### src/rtl/mem_store_buffer.sv
// Store buffer between the exec/mem latch and data memory: stores are queued and
// drained in the background, loads forward from the youngest matching entry.
module mem_store_buffer #(
  parameter int DW       = 32,
  parameter int SB_DEPTH = 4,
  parameter int WSEL_W   = 5
) (
  input  logic                      CLK,
  input  logic                      nRST,
  input  logic                      en,
  input  logic                      in_ren,
  input  logic                      in_wen,
  input  logic [DW-1:0]             in_addr,
  input  logic [DW-1:0]             in_wdata,
  input  logic [WSEL_W-1:0]         in_wsel,
  input  logic                      in_halt,
  input  logic                      dhit,
  input  logic [DW-1:0]             dmemload,
  output logic                      dmemREN,
  output logic                      dmemWEN,
  output logic [DW-1:0]             dmemaddr,
  output logic [DW-1:0]             dmemstore,
  output logic                      data_stall,
  output logic [$clog2(SB_DEPTH):0] sb_count,
  output logic [DW-1:0]             out_load,
  output logic [WSEL_W-1:0]         out_wsel,
  output logic                      out_halt
);

  localparam int PW = $clog2(SB_DEPTH);
  localparam int CW = PW + 1;

  typedef enum logic {IDLE, DRAIN} state_t;

  state_t            state_q, state_d;
  logic [PW-1:0]     head_q, head_d, tail_q, tail_d;
  logic [CW-1:0]     count_q, count_d;
  logic [DW-1:0]     addr_mem [SB_DEPTH];
  logic [DW-1:0]     data_mem [SB_DEPTH];
  logic [DW-1:0]     out_load_q;
  logic [WSEL_W-1:0] out_wsel_q;
  logic              out_halt_q;

  logic              full, is_load, load_hit, load_miss, push, pop;
  logic              fwd_hit;
  logic [DW-1:0]     fwd_data;
  logic [SB_DEPTH-1:0] age_match;
  logic [DW-1:0]     age_data [SB_DEPTH];

  assign full      = (count_q == CW'(SB_DEPTH));
  assign is_load   = in_ren & ~in_wen;
  assign push      = en & in_wen & ~full;
  assign pop       = (state_q == DRAIN) & dhit;

  // Entries viewed oldest (gi = 0) to youngest; the head entry stays visible while draining.
  generate
    for (genvar gi = 0; gi < SB_DEPTH; gi++) begin : g_age
      logic [PW-1:0] slot;
      assign slot          = head_q + PW'(gi);
      assign age_match[gi] = (CW'(gi) < count_q) && (addr_mem[slot] == in_addr);
      assign age_data[gi]  = data_mem[slot];
    end
  endgenerate

  always_comb begin
    fwd_hit  = 1'b0;
    fwd_data = '0;
    for (int i = 0; i < SB_DEPTH; i++) begin
      if (age_match[i]) begin
        fwd_hit  = 1'b1;
        fwd_data = age_data[i];
      end
    end
  end

  assign load_hit  = is_load & fwd_hit;
  assign load_miss = is_load & ~fwd_hit;

  assign head_d  = pop  ? head_q + PW'(1) : head_q;
  assign tail_d  = push ? tail_q + PW'(1) : tail_q;
  assign count_d = count_q + CW'(push) - CW'(pop);

  always_ff @(posedge CLK or negedge nRST) begin
    if (!nRST) begin
      state_q    <= IDLE;
      head_q     <= '0;
      tail_q     <= '0;
      count_q    <= '0;
      out_load_q <= '0;
      out_wsel_q <= '0;
      out_halt_q <= 1'b0;
    end else begin
      state_q <= state_d;
      head_q  <= head_d;
      tail_q  <= tail_d;
      count_q <= count_d;
      if (en) begin
        out_load_q <= load_hit ? fwd_data : dmemload;
        out_wsel_q <= in_wsel;
        out_halt_q <= in_halt;
      end
    end
  end

  always_ff @(posedge CLK) begin
    if (push) begin
      addr_mem[tail_q] <= in_addr;
      data_mem[tail_q] <= in_wdata;
    end
  end

  // A missing load holds off the next drain so the read port is never contended.
  always_comb begin
    state_d = state_q;
    case (state_q)
      IDLE:    if (count_q != '0 && !load_miss) state_d = DRAIN;
      DRAIN:   if (dhit) state_d = IDLE;
      default: state_d = IDLE;
    endcase
  end

  always_comb begin
    dmemREN    = 1'b0;
    dmemWEN    = 1'b0;
    dmemaddr   = in_addr;
    dmemstore  = '0;
    data_stall = 1'b0;
    case (state_q)
      IDLE: begin
        if (load_miss) begin
          dmemREN    = 1'b1;
          data_stall = ~dhit;
        end
      end
      DRAIN: begin
        dmemWEN   = 1'b1;
        dmemaddr  = addr_mem[head_q];
        dmemstore = data_mem[head_q];
        if (load_miss) data_stall = 1'b1;
      end
      default: ;
    endcase
    if (in_wen && full) data_stall = 1'b1;
    if (in_halt && (count_q != '0 || state_q == DRAIN)) data_stall = 1'b1;
  end

  assign sb_count = count_q;
  assign out_load = out_load_q;
  assign out_wsel = out_wsel_q;
  assign out_halt = out_halt_q;

endmodule

### config.mk
export PLATFORM = ihp-sg13g2
export DESIGN_NAME = mem_store_buffer
export DESIGN_NICKNAME = d
export VERILOG_FILES = /design/src/rtl/mem_store_buffer.sv
export SDC_FILE = /design/constraint.sdc
export NUM_CORES = 1
export LEC_CHECK = 0
export BUFFER_PORTS_ARGS = -buffer_cell sg13g2_buf_2
export CAP_MARGIN = 10
export CORE_AREA = 20 20 318 321
export DETAILED_ROUTE_END_ITERATION = 7
export DIE_AREA = 0 0 338 341
export PLACE_DENSITY = 0.72
export RECOVER_POWER = 50
export SLEW_MARGIN = 5
export SYNTH_ARGS = -nofsm -noshare
export SYNTH_HDL_FRONTEND = slang
export SYNTH_SLANG_ARGS = --single-unit
### constraint.sdc
create_clock -name CLK -period 4 [get_ports CLK]
set_input_delay 1 -clock CLK [delete_from_list [all_inputs] [get_ports CLK]]
set_output_delay 1 -clock CLK [all_outputs]
set_load 0.01 [all_outputs]
### ihp-sg13g2_excerpts/config.mk
# Excerpt of ihp-sg13g2/config.mk
# A value set with ?= is a default, which the design's own settings replace.
export DONT_USE_CELLS += \
sg13g2_lgcp_1 \
sg13g2_sighold \
sg13g2_slgcp_1 \
sg13g2_dfrbp_2
export IO_PLACER_V ?= Metal2
export IO_PLACER_H ?= Metal3
export CORE_MARGIN ?= 17.5
export PLACE_DENSITY ?= 0.65
export MIN_ROUTING_LAYER    ?= Metal2
export MAX_ROUTING_LAYER    ?= Metal5
### ihp-sg13g2_excerpts/tech.lef
# Excerpt of ihp-sg13g2/lef/sg13g2_tech.lef
LAYER Metal1
  TYPE ROUTING ;
  DIRECTION HORIZONTAL ;
  PITCH 0.42 ;
  WIDTH 0.16 ;
END Metal1
LAYER Metal2
  TYPE ROUTING ;
  DIRECTION VERTICAL ;
  PITCH 0.48 ;
  WIDTH 0.20 ;
END Metal2
LAYER Metal3
  TYPE ROUTING ;
  DIRECTION HORIZONTAL ;
  PITCH 0.42 ;
  WIDTH 0.20 ;
END Metal3
LAYER Metal4
  TYPE ROUTING ;
  DIRECTION VERTICAL ;
  PITCH 0.48 ;
  WIDTH 0.20 ;
END Metal4
LAYER Metal5
  TYPE ROUTING ;
  DIRECTION HORIZONTAL ;
  PITCH 0.42 ;
  WIDTH 0.20 ;
END Metal5
# Excerpt of ihp-sg13g2/lef/sg13g2_stdcell.lef
SITE CoreSite
  CLASS CORE ;
  SIZE 0.48 BY 3.78 ;
END CoreSite
### ihp-sg13g2_excerpts/setRC.tcl
# Excerpt of ihp-sg13g2/setRC.tcl
# kohm/um and pF/um, for estimates until the routed wires are extracted.
set_layer_rc -layer Metal2 -resistance 2.53519E-03 -capacitance 1.69121E-04
set_layer_rc -layer Metal3 -resistance 1.54329E-03 -capacitance 1.82832E-04
set_layer_rc -layer Metal4 -resistance 6.31424E-04 -capacitance 1.66454E-04
set_layer_rc -layer Metal5 -resistance 6.84051E-04 -capacitance 8.57431E-05
set_wire_rc -signal -resistance 2.07259E-03 -capacitance 1.73072E-04
set_wire_rc -clock -resistance 2.48603E-03 -capacitance 1.44812E-04
### ihp-sg13g2_excerpts/cells.lib
/* Parts of the Liberty data used for synthesis and timing (excerpt, values as in the source). It
   holds, for a selection of cell families, the type with the most instances after synthesis (run
   1). It also covers part of the worst setup path after layout (run 1). Delay tables are given for
   some arcs of that path. Other cells, attributes and tables are omitted. */
/* ihp-sg13g2/lib/sg13g2_stdcell_typ_1p20V_25C.lib */
library (sg13g2_stdcell_typ_1p20V_25C) {
  delay_model : table_lookup;
  capacitive_load_unit (1,pf);
  leakage_power_unit : "1pW";
  time_unit : "1ns";
  voltage_unit : "1V";
  nom_temperature : 25;
  nom_voltage : 1.2;
  operating_conditions (sg13g2_stdcell_typ_1p20V_25C) {
    process : 1;
    temperature : 25;
    voltage : 1.2;
  }
  lu_table_template (TIMING_DELAY_7x7ds1) {
    variable_1 : input_net_transition;
    variable_2 : total_output_net_capacitance;
  }
  cell (sg13g2_a21oi_1) {
    area : 9.072;
    cell_leakage_power : 114.477;
    pin (Y) {
      direction : "output";
      function : "!((A1*A2)+B1)";
    }
    pin (A1) {
      direction : "input";
      capacitance : 0.00301392;
    }
    pin (A2) {
      direction : "input";
      capacitance : 0.00304949;
    }
    pin (B1) {
      direction : "input";
      capacitance : 0.00287829;
    }
  }
  cell (sg13g2_buf_1) {
    area : 7.2576;
    cell_leakage_power : 110.317;
    pin (X) {
      direction : "output";
      function : "A";
    }
    pin (A) {
      direction : "input";
      capacitance : 0.00226339;
    }
  }
  cell (sg13g2_dfrbpq_1) {
    area : 48.9888;
    cell_leakage_power : 510.516;
    pin (Q) {
      direction : "output";
      function : "IQ";
      timing () {
        related_pin : "CLK";
        timing_sense : non_unate;
        timing_type : rising_edge;
        cell_rise (TIMING_DELAY_7x7ds1) {
          index_1 ("0.0186, 0.0966, 0.174, 0.3294, 0.6408, 1.263, 2.5074");
          index_2 ("0.001, 0.0234, 0.039, 0.0648, 0.108, 0.18, 0.3");
          values ( \
            "0.156312, 0.221556, 0.264872, 0.336742, 0.456284, 0.655461, 0.98727", \
            "0.193883, 0.259702, 0.303134, 0.374646, 0.494267, 0.693571, 1.02603", \
            "0.219552, 0.28525, 0.328671, 0.400172, 0.519756, 0.718981, 1.05283", \
            "0.258003, 0.323679, 0.367198, 0.438686, 0.558207, 0.75734, 1.0894", \
            "0.313349, 0.378983, 0.422406, 0.494019, 0.613563, 0.812697, 1.14462", \
            "0.389671, 0.455303, 0.498808, 0.570266, 0.689911, 0.889149, 1.22102", \
            "0.492522, 0.55849, 0.601935, 0.673454, 0.793027, 0.992345, 1.32417" \
          );
        }
      }
    }
    pin (CLK) {
      direction : "input";
      capacitance : 0.00276968;
    }
    pin (D) {
      direction : "input";
      capacitance : 0.00141962;
    }
    pin (RESET_B) {
      direction : "input";
      capacitance : 0.00508666;
    }
    ff (IQ,IQN) {
      clear : "RESET_B'";
      clocked_on : "CLK";
      next_state : "D";
    }
  }
  cell (sg13g2_mux2_1) {
    area : 18.144;
    cell_leakage_power : 246.339;
    pin (X) {
      direction : "output";
      function : "(!S*A0)+(S*A1)";
    }
    pin (A0) {
      direction : "input";
      capacitance : 0.00278055;
    }
    pin (A1) {
      direction : "input";
      capacitance : 0.00288461;
    }
    pin (S) {
      direction : "input";
      capacitance : 0.00505031;
    }
  }
  cell (sg13g2_nand2_1) {
    area : 7.2576;
    cell_leakage_power : 81.2456;
    pin (Y) {
      direction : "output";
      function : "!(A*B)";
    }
    pin (A) {
      direction : "input";
      capacitance : 0.00288593;
    }
    pin (B) {
      direction : "input";
      capacitance : 0.00297812;
    }
  }
  cell (sg13g2_nor4_1) {
    area : 10.8864;
    pin (Y) {
      direction : "output";
      function : "!(A+B+C+D)";
      timing () {
        related_pin : "B";
        timing_sense : negative_unate;
        timing_type : combinational;
        cell_rise (TIMING_DELAY_7x7ds1) {
          index_1 ("0.0186, 0.0966, 0.174, 0.3294, 0.6408, 1.263, 2.5074");
          index_2 ("0.001, 0.0234, 0.039, 0.0648, 0.108, 0.18, 0.3");
          values ( \
            "0.110973, 0.377816, 0.561058, 0.863887, 1.37066, 2.21586, 3.62286", \
            "0.136035, 0.404107, 0.587948, 0.891238, 1.39861, 2.24406, 3.65119", \
            "0.152795, 0.425111, 0.609337, 0.912966, 1.42021, 2.26533, 3.6744", \
            "0.176436, 0.465207, 0.650311, 0.954239, 1.46609, 2.30749, 3.71512", \
            "0.20601, 0.536736, 0.730395, 1.03846, 1.54689, 2.39279, 3.80151", \
            "0.242056, 0.649116, 0.865109, 1.19216, 1.71385, 2.56176, 3.97013", \
            "0.303205, 0.820733, 1.07775, 1.44935, 2.01475, 2.89457, 4.31428" \
          );
        }
      }
    }
    pin (A) {
      direction : "input";
      capacitance : 0.00298675;
    }
    pin (B) {
      direction : "input";
      capacitance : 0.003003;
    }
    pin (C) {
      direction : "input";
      capacitance : 0.00297233;
    }
    pin (D) {
      direction : "input";
      capacitance : 0.00283259;
    }
  }
}
Use of the excerpt's cells after synthesis (run 1)
- cells by type (cell ; number ; area of all instances (sq um)):
    mux2_1 ; 539 ; 9779.6
    dfrbpq_1 ; 302 ; 14794.6
    buf_1 ; 183 ; 1328.1
    nand2_1 ; 139 ; 1008.8
    a21oi_1 ; 130 ; 1179.4
    nor4_1 ; 16 ; 174.2
    types not in the excerpt (31) ; 1042 ; 12936.7
    all cells ; 2351 ; 41201.5

Worst setup path after layout (run 1), arc by arc
Extracted parasitics: loads include the wires, and delays are computed at the effective capacitance, not at the whole load.
- path type: register to output
- launch clock arrival: 0.2753 ns
- arc by arc (cell ; pins ; transitions ; wire delay to the input (ns) ; input transition (ns) ; fanout ; load capacitance (pF) ; arc delay (ns) ; arrival at the output (ns)):
    dfrbpq_1 ; CLK->Q ; rise->rise ; 0.0000 ; 0.0265 ; 7 ; 0.0375 ; 0.2642 ; 0.5396
    buf_1 ; A->X ; rise->rise ; 0.0005 ; 0.1570 ; 6 ; 0.0477 ; 0.2325 ; 0.7725
    buf_1 ; A->X ; rise->rise ; 0.0026 ; 0.1993 ; 5 ; 0.0423 ; 0.2281 ; 1.0032
    buf_1 ; A->X ; rise->rise ; 0.0004 ; 0.1780 ; 7 ; 0.0392 ; 0.2151 ; 1.2187
    buf_1 ; A->X ; rise->rise ; 0.0008 ; 0.1652 ; 7 ; 0.0333 ; 0.1959 ; 1.4154
    a21oi_1 ; B1->Y ; rise->fall ; 0.0002 ; 0.1419 ; 1 ; 0.0118 ; 0.0942 ; 1.5098
    a22oi_1 ; B2->Y ; fall->rise ; 0.0002 ; 0.0933 ; 2 ; 0.0125 ; 0.1474 ; 1.6574
    or3_1 ; A->X ; rise->rise ; 0.0002 ; 0.1427 ; 7 ; 0.0422 ; 0.2424 ; 1.9000
    nor4_2 ; C->Y ; rise->fall ; 0.0008 ; 0.1767 ; 3 ; 0.0153 ; 0.1016 ; 2.0024
    nor4_1 ; B->Y ; fall->rise ; 0.0001 ; 0.0697 ; 2 ; 0.0123 ; 0.2620 ; 2.2644
    nand2_1 ; B->Y ; rise->fall ; 0.0001 ; 0.2572 ; 3 ; 0.0296 ; 0.2521 ; 2.5167
    o21ai_1 ; A1->Y ; fall->rise ; 0.0011 ; 0.2031 ; 1 ; 0.0057 ; 0.1556 ; 2.6734
    buf_2 ; A->X ; rise->rise ; 0.0001 ; 0.1070 ; 1 ; 0.0129 ; 0.1152 ; 2.7887
- data arrival time: 2.7888 ns
- required time: 3.0000 ns
- slack: 0.2112 ns

==> impl_metrics.yaml, run 1 <==
die:
  die_w_um: 338
  die-area_sq_um: 115000
  die_y_um: 341
  taps: 0
  io-pin-count: 216
  coreArea_sq_um: 87700
  rows: 78
  start_util: 0.470
logic_synthesis:
  yosysWarnings: 1
  synth_comb_area_leader: "multiplexers"
  synth_area_per_cell_sq_um: 17.5
  yosysSeqAreaShare: 0.359
  synthCells: 2351
  ys.flop_type: "dfrbpq_1"
  syn_area_sq_um: 41200
  synth-compound-area-share: 0.0889
  ys_ff_latch: 302
  synthSimpleGateAreaFrac: 0.145
  synth_cell_type_count: 37
  ys_top_cells_by_area: "dfrbpq_1 (36%), mux2_1 (24%), mux4_1 (5.3%), xnor2_1 (3.7%), buf_1 (3.2%)"
  synthMuxAreaShare: 0.291
  yosys.area_share.xor_xnor: 0.0398
  synth_top_area_frac: 0.359
  yosys.area.top_type: "dfrbpq_1"
sta:
  final_max_slew_viol_count: 0
  clock_skew_ps: 6.38
  max-slew-margin-rel: 0.743
  finalHoldViolations: 0
  layout_worst_path_cycle_share: 0.947
  period_minus_slack_ps: 3790
  tightest_slew_ps: 644
  fin_setup_tns_ps: 0
  finalSetupViolations: 0
  rsz0062_at_grt: "no"
  timing.fmax_mhz: 264
  drv_fanout: 0
route:
  post_drt_wl_per_cell_um: 34.5
  postRouteAntennaNets: 0
  drcViolationCount: 0
  first_iter_violations: 1533
  vias: 19500
  via_per_inst: 6.78
  firstDrtPassIters: 5
  finalWirelength_um: 99300
cts:
  cts_buffer_depth: 3
  postCtsSetupBuffers: 0
  cts_hold_buf: 0
  cts.clk_slew.worst_paths_ps: 30
  cts_made_buffers: 47
  h-tree-depth: 3
  worst_skew_pair.late_latency_ps: 280
  cts.sinks: 302
  clockRootBuffer: "buf_16"
  tritoncts: "done"
global_routing:
  grt_pass1_vias: 19600
  antenna_found_initial: 0
  grt_max_degree: 9
  grt.overflow.total: 0
  grt_usage: 0.110
  grt_pass1_wl_um: 147000
critical_path:
  path_buf_inv: 5
  cp_slowest_cell: "dfrbpq_1"
  crit_arrival_ps: 2790
  end_kind: "primary output"
  worst_setup_path_start_kind: "flip-flop"
  cp.required_ps: 3000
  path_class: "flip-flop to primary output"
  crit_family: "buffers and inverters"
  slowest_delay_ps: 260
  crit_path_max_fanout: 7
  worstPathCellList: "buf_1 > buf_1 > buf_1 > buf_1 > a21oi_1 > a22oi_1 > or3_1 > nor4_2 > nor4_1 > nand2_1 > o21ai_1 > buf_2"
  cp_common_cell: "buf_1"
final_layout:
  final_common_cell: "mux2_1"
  drive_above_1_share: 0.0841
  design_area_sq_um: 46300
  num-fill-cells: 4809
  final_cell_mix: "mux2_1 (539), buf_1 (321), dfrbpq_1 (301)"
  num_antenna_cells: 0
  regArea_sq_um: 14800
  syn_to_final_growth_pct: 12.5
  nets: 2986
  multi_input_area_sq_um: 23300
min_path:
  hold_class: "flip-flop to flip-flop"
power:
  power_mw: 17.9
  irDropWorstVdd_mv: 5.67
  power.density_nw_per_um2: 387
  leakage_nw: 2880
place:
  numPortBuffers: 215
  dpl-instance-area_sq_um: 44200
  dp_hpwl_um: 81700
  place_congestion: 0.604
job:
  maxCapViolCount: 0
run_status:
  status: "completed"
logic make-up after synthesis:
| kind of cell | count (synthesis) |
|---|---|
| other cells | 1 |
| compound gates | 356 |
| buf+inv | 312 |
| mux | 598 |
| xor+xnor | 113 |
| simple gates | 669 |
| flops | 302 |
flip-flops by register name, indices dropped and copies added, names as in the netlist:
register  count
out_halt      1
sb_count      3
out_load     32
head_q        2
tail_q        2
data_mem    128
state_q       1
out_wsel      5
addr_mem    128
metal layers:
metal / vias up / GRT usage / wire [um]
Metal5: - / 0.000508 / 466
Metal4: 55 / 0.00851 / 6640
Metal3: 841 / 0.173 / 43000
Metal2: 9111 / 0.265 / 49100
Metal1: 9505 / - / -
per-stage QoR:
| step | worst slack, ps | instances | utilization | hold WS [ps] |
|---|---|---|---|---|
| after floorplan | 669 | 2606 | - | 272 |
| after global placement | 344 | 2829 | 0.504 | 285 |
| after detailed placement | 328 | 2829 | 0.504 | 289 |
| after CTS | 67.0 | 2879 | 0.529 | 296 |
| after global routing | 15.1 | 2879 | 0.528 | 315 |
| final | 211 | 2879 | 0.528 | 297 |
final timing paths:
kind,from,to,slack [ps],cells after the start
min in group asynchronous,nRST,out_load[19]$_DFFE_PN0P_,1040,1
max in group asynchronous,nRST,out_load[2]$_DFFE_PN0P_,2240,4
hold reg to reg,addr_mem[3][19]$_DFFE_PP_,addr_mem[3][19]$_DFFE_PP_,300,2
setup reg to reg,head_q[1]$_DFFE_PN0P_,out_load[6]$_DFFE_PN0P_,530,18
hold / removal,addr_mem[3][19]$_DFFE_PP_,addr_mem[3][19]$_DFFE_PP_,300,2
setup / recovery,head_q[0]$_DFFE_PN0P_,data_stall,210,12
worst reg2reg max path, delay by kind of cell (launching register included):
family | cells | stage delay, ps
AOI/OAI and AO/OA | 3 | 330
and+or+nand+nor | 4 | 740
buffers and inverters | 8 | 1370
xor gates and xnor gates | 1 | 240
DFF | 1 | 290
muxes | 2 | 390
repair_timing:
action,4_1_cts,5_1_grt
resized for setup,0,1
setup endpoints to repair,0,3
endpoints found under the hold margin,0,0
cells in the mapped netlist (25+ instances only):
cell        n
mux2_1    539
dfrbpq_1  302
buf_1     183
nand2_1   139
a21oi_1   130
xnor2_1   106
o21ai_1   103
nor2_1     97
nor3_1     81
nor2b_1    77
nand3_1    74
mux4_1     57
and2_1     56
a22oi_1    46
nand4_1    41
a221oi_1   40
a21o_1     37
buf_2      37
buf_8      34
inv_1      30
or2_1      25
area by class of cell:
class | count | share of cell area
Multi-Input combinational cell | 1736 | 0.502
Tie cell | 256 | 0.0401
Inverter | 31 | 0.00368
Clock inverter | 1 | 0.000157
Clock buffer | 49 | 0.0480
Sequential cell | 302 | 0.319
Timing Repair Buffer | 504 | 0.0865
where the power goes:
part | internal [mW] | switching (mW) | total [mW]
combinational | 4.17 | 4.36 | 8.52
clock | 1.78 | 0.932 | 2.72
sequential | 5.90 | 0.801 | 6.70
(Power assumes the default switching activity.)
==> inputs of run 2 (changes only) <==
--- a/config.mk
+++ b/config.mk
@@ -7,10 +7,12 @@
 export LEC_CHECK = 0
 export BUFFER_PORTS_ARGS = -buffer_cell sg13g2_buf_2
 export CAP_MARGIN = 10
+export CELL_PAD_IN_SITES_DETAIL_PLACEMENT = 1
+export CELL_PAD_IN_SITES_GLOBAL_PLACEMENT = 1
 export CORE_AREA = 20 20 318 321
 export DETAILED_ROUTE_END_ITERATION = 7
 export DIE_AREA = 0 0 338 341
-export PLACE_DENSITY = 0.72
+export PLACE_DENSITY = 0.85
 export RECOVER_POWER = 50
 export SLEW_MARGIN = 5
 export SYNTH_ARGS = -nofsm -noshare
==> constraint.sdc (replaced) <==
create_clock -name CLK -period 4 [get_ports CLK]
set_input_delay 1 -clock CLK [delete_from_list [all_inputs] [get_ports CLK]]
set_output_delay 1 -clock CLK [all_outputs]
set_load 0.005 [all_outputs]
==> impl_metrics.yaml, run 2 (synthesis results as in run 1) <==
cts:
  cts_hold_buf: 0
  tritoncts: "done"
  postCtsSetupBuffers: 0
  cts_buffer_depth: 3
  worst_skew_pair.late_latency_ps: 290
  cts_made_buffers: 47
  cts.sinks: 302
  cts.clk_slew.worst_paths_ps: 30
  h-tree-depth: 3
  clockRootBuffer: "buf_16"
global_routing:
  grt_pass1_vias: 20400
  grt_max_degree: 9
  grt_usage: 0.123
  antenna_found_initial: 0
  grt_pass1_wl_um: 164000
  grt.overflow.total: 0
power:
  sw_frac_of_total: 0.348
  power_mw: 18.2
  leakage_nw: 2570
  p_seq_frac: 0.370
  irDropWorstVdd_mv: 5.19
  power.density_nw_per_um2: 391
  clkPwrFrac: 0.152
  intPower_mw: 11.8
  combinationalPowerShare: 0.479
  switching_power_mw: 6.31
final_layout:
  final_cell_mix: "mux2_1 (539), buf_1 (326), dfrbpq_1 (301)"
  syn_to_final_growth_pct: 12.7
  num_antenna_cells: 0
  final-instance-count-excl-fill: 2889
  nets: 2996
  final_util: 0.529
  drive_above_1_share: 0.0855
  final_common_cell: "mux2_1"
critical_path:
  r2r_setup_slack_ps: 460
  cp.required_ps: 3000
  r2r_start: "head_q[1]$_DFFE_PN0P_"
  crit_arrival_ps: 2800
  r2r_end: "out_load[2]$_DFFE_PN0P_"
  worstPathCellList: "buf_2 > buf_1 > buf_1 > mux4_1 > xnor2_1 > nand2_1 > a21oi_1 > nand4_1 > nor4_2 > nor4_1 > nand2_1 > o21ai_1 > buf_2"
  r2r_cells: 17
  end_kind: "primary output"
  slowest_delay_ps: 300
  cp_slowest_cell: "mux4_1"
  worst_setup_path_start_kind: "flip-flop"
  path_class: "flip-flop to primary output"
  crit_path_max_fanout: 7
min_path:
  holdPathEnd: "addr_mem[1][19]$_DFFE_PP_"
  holdPathStages: 2
  hold_start: "addr_mem[1][19]$_DFFE_PP_"
  hold_class: "flip-flop to flip-flop"
sta:
  clock_skew_ps: 14.7
  drv_fanout: 0
  finalHoldViolations: 0
  rsz0062_at_grt: "no"
  max-slew-margin-rel: 0.757
  finalSetupViolations: 0
  timing.fmax_mhz: 263
  fin_setup_tns_ps: 0
  period_minus_slack_ps: 3800
  hold_ws_ps: 304
  tightest_slew_ps: 609
  layout_worst_path_cycle_share: 0.949
  final_max_slew_viol_count: 0
route:
  postRouteAntennaNets: 0
  vias: 20200
  drcViolationCount: 0
  finalWirelength_um: 111000
  first_iter_violations: 1620
  via_per_inst: 7.01
  post_drt_wl_per_cell_um: 38.6
  firstDrtPassIters: 5
place:
  numPortBuffers: 215
  dp_hpwl_um: 89300
  dp.cells: 2839
  place_congestion: 0.590
die:
  io-pin-count: 216
  die_y_um: 341
  rows: 78
  taps: 0
  die-area_sq_um: 115000
  die_w_um: 338
  coreArea_sq_um: 87700
  start_util: 0.470
run_status:
  status: "completed"
job:
  maxCapViolCount: 0
run 2: changes by cell type in the layout (fill, tap and decap cells not counted), sizes merged:
cell,change
buf,+10
run 2: stage by stage:
step           instance area (sq um)  setup slack [ps]
2_1_floorplan                  43100               705
3_3_place_gp                   44300               384
3_5_place_dp                   44300               300
4_1_cts                        46500              4.89
5_1_grt                        46400              51.8
6_report                       46400               205
run 2: area by class of cell:
| type | instances | area [sq um] |
|---|---|---|
| Tie cell | 256 | 1860 |
| Inverter | 31 | 171 |
| Clock inverter | 1 | 7.26 |
| Clock buffer | 49 | 2220 |
| Timing Repair Buffer | 514 | 4110 |
| Fill cell | 5841 | 41300 |
| Multi-Input combinational cell | 1736 | 23300 |
| Sequential cell | 302 | 14800 |
run 2: per-layer routing:
metal / wire length, um / vias up / global-route usage
Metal5: 219 / - / 0.0000897
Metal4: 7310 / 25 / 0.00902
Metal3: 46500 / 971 / 0.184
Metal2: 57400 / 9719 / 0.311
Metal1: - / 9527 / -
run 2: worst max-delay path: cells and delay by family, from the launching register on:
kind	cells	cell delay [ps]
xor gates and xnor gates	1	90
muxes	1	300
buffers and inverters	4	770
DFF	1	280
and+or+nand+nor	5	870
AOI/OAI and AO/OA	2	200
run 2: worst max path at each step:
stage,startpoint,to,depth (start not counted),slack [ps]
final,head_q[0]$_DFFE_PN0P_,data_stall,13,200
after CTS,head_q[1]$_DFFE_PN0P_,dmemstore[6],13,5
after floorplan,in_addr[4],data_stall,12,700
after detailed placement,in_addr[8],out_load[8]$_DFFE_PN0P_,16,300
after global placement,in_addr[8],out_load[4]$_DFFE_PN0P_,16,380
after global routing,head_q[1]$_DFFE_PN0P_,dmemstore[11],12,50
run 2: power by group through the flow:
| stage | clock network (mW) | registers [mW] | logic (mW) |
|---|---|---|---|
| floorplan | 0 | 6.29 | 6.49 |
| global placement | 0 | 6.60 | 8.25 |
| detailed placement | 0 | 6.72 | 8.48 |
| CTS | 2.76 | 6.70 | 8.58 |
| global route | 2.88 | 6.83 | 9.28 |
| finish | 2.75 | 6.71 | 8.69 |
run 2: repair_timing:
action,in CTS,in global routing
gates resized for setup,0,3
endpoints found under the hold margin,0,0
setup endpoints to repair,0,9
==> inputs of run 3 (changes only) <==
--- a/config.mk
+++ b/config.mk
@@ -9,9 +9,9 @@
 export CAP_MARGIN = 10
 export CELL_PAD_IN_SITES_DETAIL_PLACEMENT = 1
 export CELL_PAD_IN_SITES_GLOBAL_PLACEMENT = 1
-export CORE_AREA = 20 20 318 321
+export CORE_AREA = 20 20 353 289
 export DETAILED_ROUTE_END_ITERATION = 7
-export DIE_AREA = 0 0 338 341
+export DIE_AREA = 0 0 373 309
 export PLACE_DENSITY = 0.85
 export RECOVER_POWER = 50
 export SLEW_MARGIN = 5
==> impl_metrics.yaml, run 3 (synthesis results as in run 1) <==
final_layout:
  num_antenna_cells: 0
  syn_to_final_growth_pct: 12.6
  nets: 2987
  final_common_cell: "mux2_1"
  final_cell_mix: "mux2_1 (539), buf_1 (312), dfrbpq_1 (302)"
  final_util: 0.527
  drive_above_1_share: 0.0875
  final-instance-count-excl-fill: 2880
cts:
  cts_buffer_depth: 3
  h-tree-depth: 3
  worst_skew_pair.late_latency_ps: 280
  clockRootBuffer: "buf_16"
  tritoncts: "done"
  cts_hold_buf: 0
  cts.sinks: 302
  cts.clk_slew.worst_paths_ps: 20
  cts_made_buffers: 47
sta:
  max-slew-margin-rel: 0.753
  clock_skew_ps: 8.31
  tightest_slew_ps: 619
  timing.fmax_mhz: 262
  finalHoldViolations: 0
  hold_ws_ps: 296
  period_minus_slack_ps: 3810
  drv_fanout: 0
  fin_setup_tns_ps: 0
  layout_worst_path_cycle_share: 0.953
  finalSetupViolations: 0
  rsz0062_at_grt: "no"
  final_max_slew_viol_count: 0
critical_path:
  path_class: "flip-flop to primary output"
  cp_common_cell: "buf_1"
  r2r_start: "head_q[1]$_DFFE_PN0P_"
  r2r_setup_slack_ps: 420
  crit_arrival_ps: 2810
  end_kind: "primary output"
  r2r_cells: 16
  worstPathCellList: "buf_2 > buf_1 > buf_1 > mux2_1 > mux2_1 > xor2_1 > nor4_1 > and4_1 > nor4_2 > buf_1 > nand2_1 > o21ai_1 > buf_2"
  crit_path_max_fanout: 8
  slowest_delay_ps: 300
  cp_slowest_cell: "xor2_1"
  worst_setup_path_start_kind: "flip-flop"
  cp.required_ps: 3000
  r2r_end: "out_load[17]$_DFFE_PN0P_"
min_path:
  holdPathStages: 2
  holdPathEnd: "addr_mem[3][18]$_DFFE_PP_"
  hold_class: "flip-flop to flip-flop"
  hold_start: "addr_mem[3][18]$_DFFE_PP_"
route:
  post_drt_wl_per_cell_um: 38.3
  drcViolationCount: 0
  vias: 19900
  first_iter_violations: 1541
  firstDrtPassIters: 5
  wl_metal2_um: 57600
  wl_metal4_um: 5670
  wl_metal3_um: 45700
  finalWirelength_um: 110000
  via_per_inst: 6.91
  postRouteAntennaNets: 0
global_routing:
  grt_usage: 0.121
  grt_pass1_vias: 20300
  grt.overflow.total: 0
  antenna_found_initial: 0
  grt_pass1_wl_um: 161000
  grt_max_degree: 9
run_status:
  status: "completed"
die:
  coreArea_sq_um: 88000
  io-pin-count: 216
  rows: 70
  taps: 0
  die_y_um: 309
  die_w_um: 373
  die-area_sq_um: 115000
  start_util: 0.468
job:
  maxCapViolCount: 0
place:
  dp_hpwl_um: 89300
  place_congestion: 0.606
  dp.cells: 2830
  numPortBuffers: 215
power:
  leakage_nw: 2600
  power.density_nw_per_um2: 394
  irDropWorstVdd_mv: 6.26
## run 3: changes by cell type in the layout (fill, tap and decap cells not counted), sizes merged
cell,previous run,this run
buf,563,554
## run 3: routing by layer
metal | GRT usage | vias up | part of all wire
Metal1 | - | 9506 | -
Metal2 | 0.305 | 9485 | 0.52
Metal3 | 0.184 | 826 | 0.41
Metal4 | 0.00436 | 76 | 0.051
Metal5 | 0.00347 | - | 0.011
## run 3: power by group
| part | switching (mW) | internal (mW) |
|---|---|---|
| registers | 0.822 | 5.90 |
| clock network | 0.985 | 1.78 |
| logic | 4.61 | 4.17 |
## run 3: cell type report
cell class / count / area (sq um)
clock buffer: 49 / 2220
clock inverter: 1 / 7.26
fill: 5805 / 41600
inverter: 31 / 171
multi-input combinational: 1736 / 23300
sequential: 302 / 14800
tie: 256 / 1860
timing repair buffer: 505 / 4050
## run 3: worst max-delay path: cells and delay by family (launching register included)
kind                   cells  cell delay, ps
buffers and inverters      5             830
AND/OR/NAND/NOR            4             670
multiplexers               2             350
XOR/XNOR                   1             300
flip-flops                 1             260
AO/OA/AOI/OAI              1             120
## run 3: metrics by stage
stage               power [mW]  area, sq um  worst slack [ps]
finish                    18.3        46400               186
detailed placement        15.3        44200               179
CTS                       18.1        46500              1.88
floorplan                 12.8        43100               705
global route              19.0        46400              2.54
global placement          14.9        44200               172
## run 3: how the worst max path moves through the flow
stage / startpoint / end / slack, ps
floorplan: in_addr[4] / data_stall / 700
global placement: in_addr[20] / data_stall / 170
detailed placement: in_addr[20] / data_stall / 180
CTS: head_q[0]$_DFFE_PN0P_ / data_stall / 2
global route: head_q[1]$_DFFE_PN0P_ / data_stall / 3
finish: head_q[1]$_DFFE_PN0P_ / data_stall / 190
## run 3: what timing repair did
item	4_1_cts	5_1_grt
setup buffers	0	0
gates resized for setup	0	4
endpoints found under the setup margin	0	4
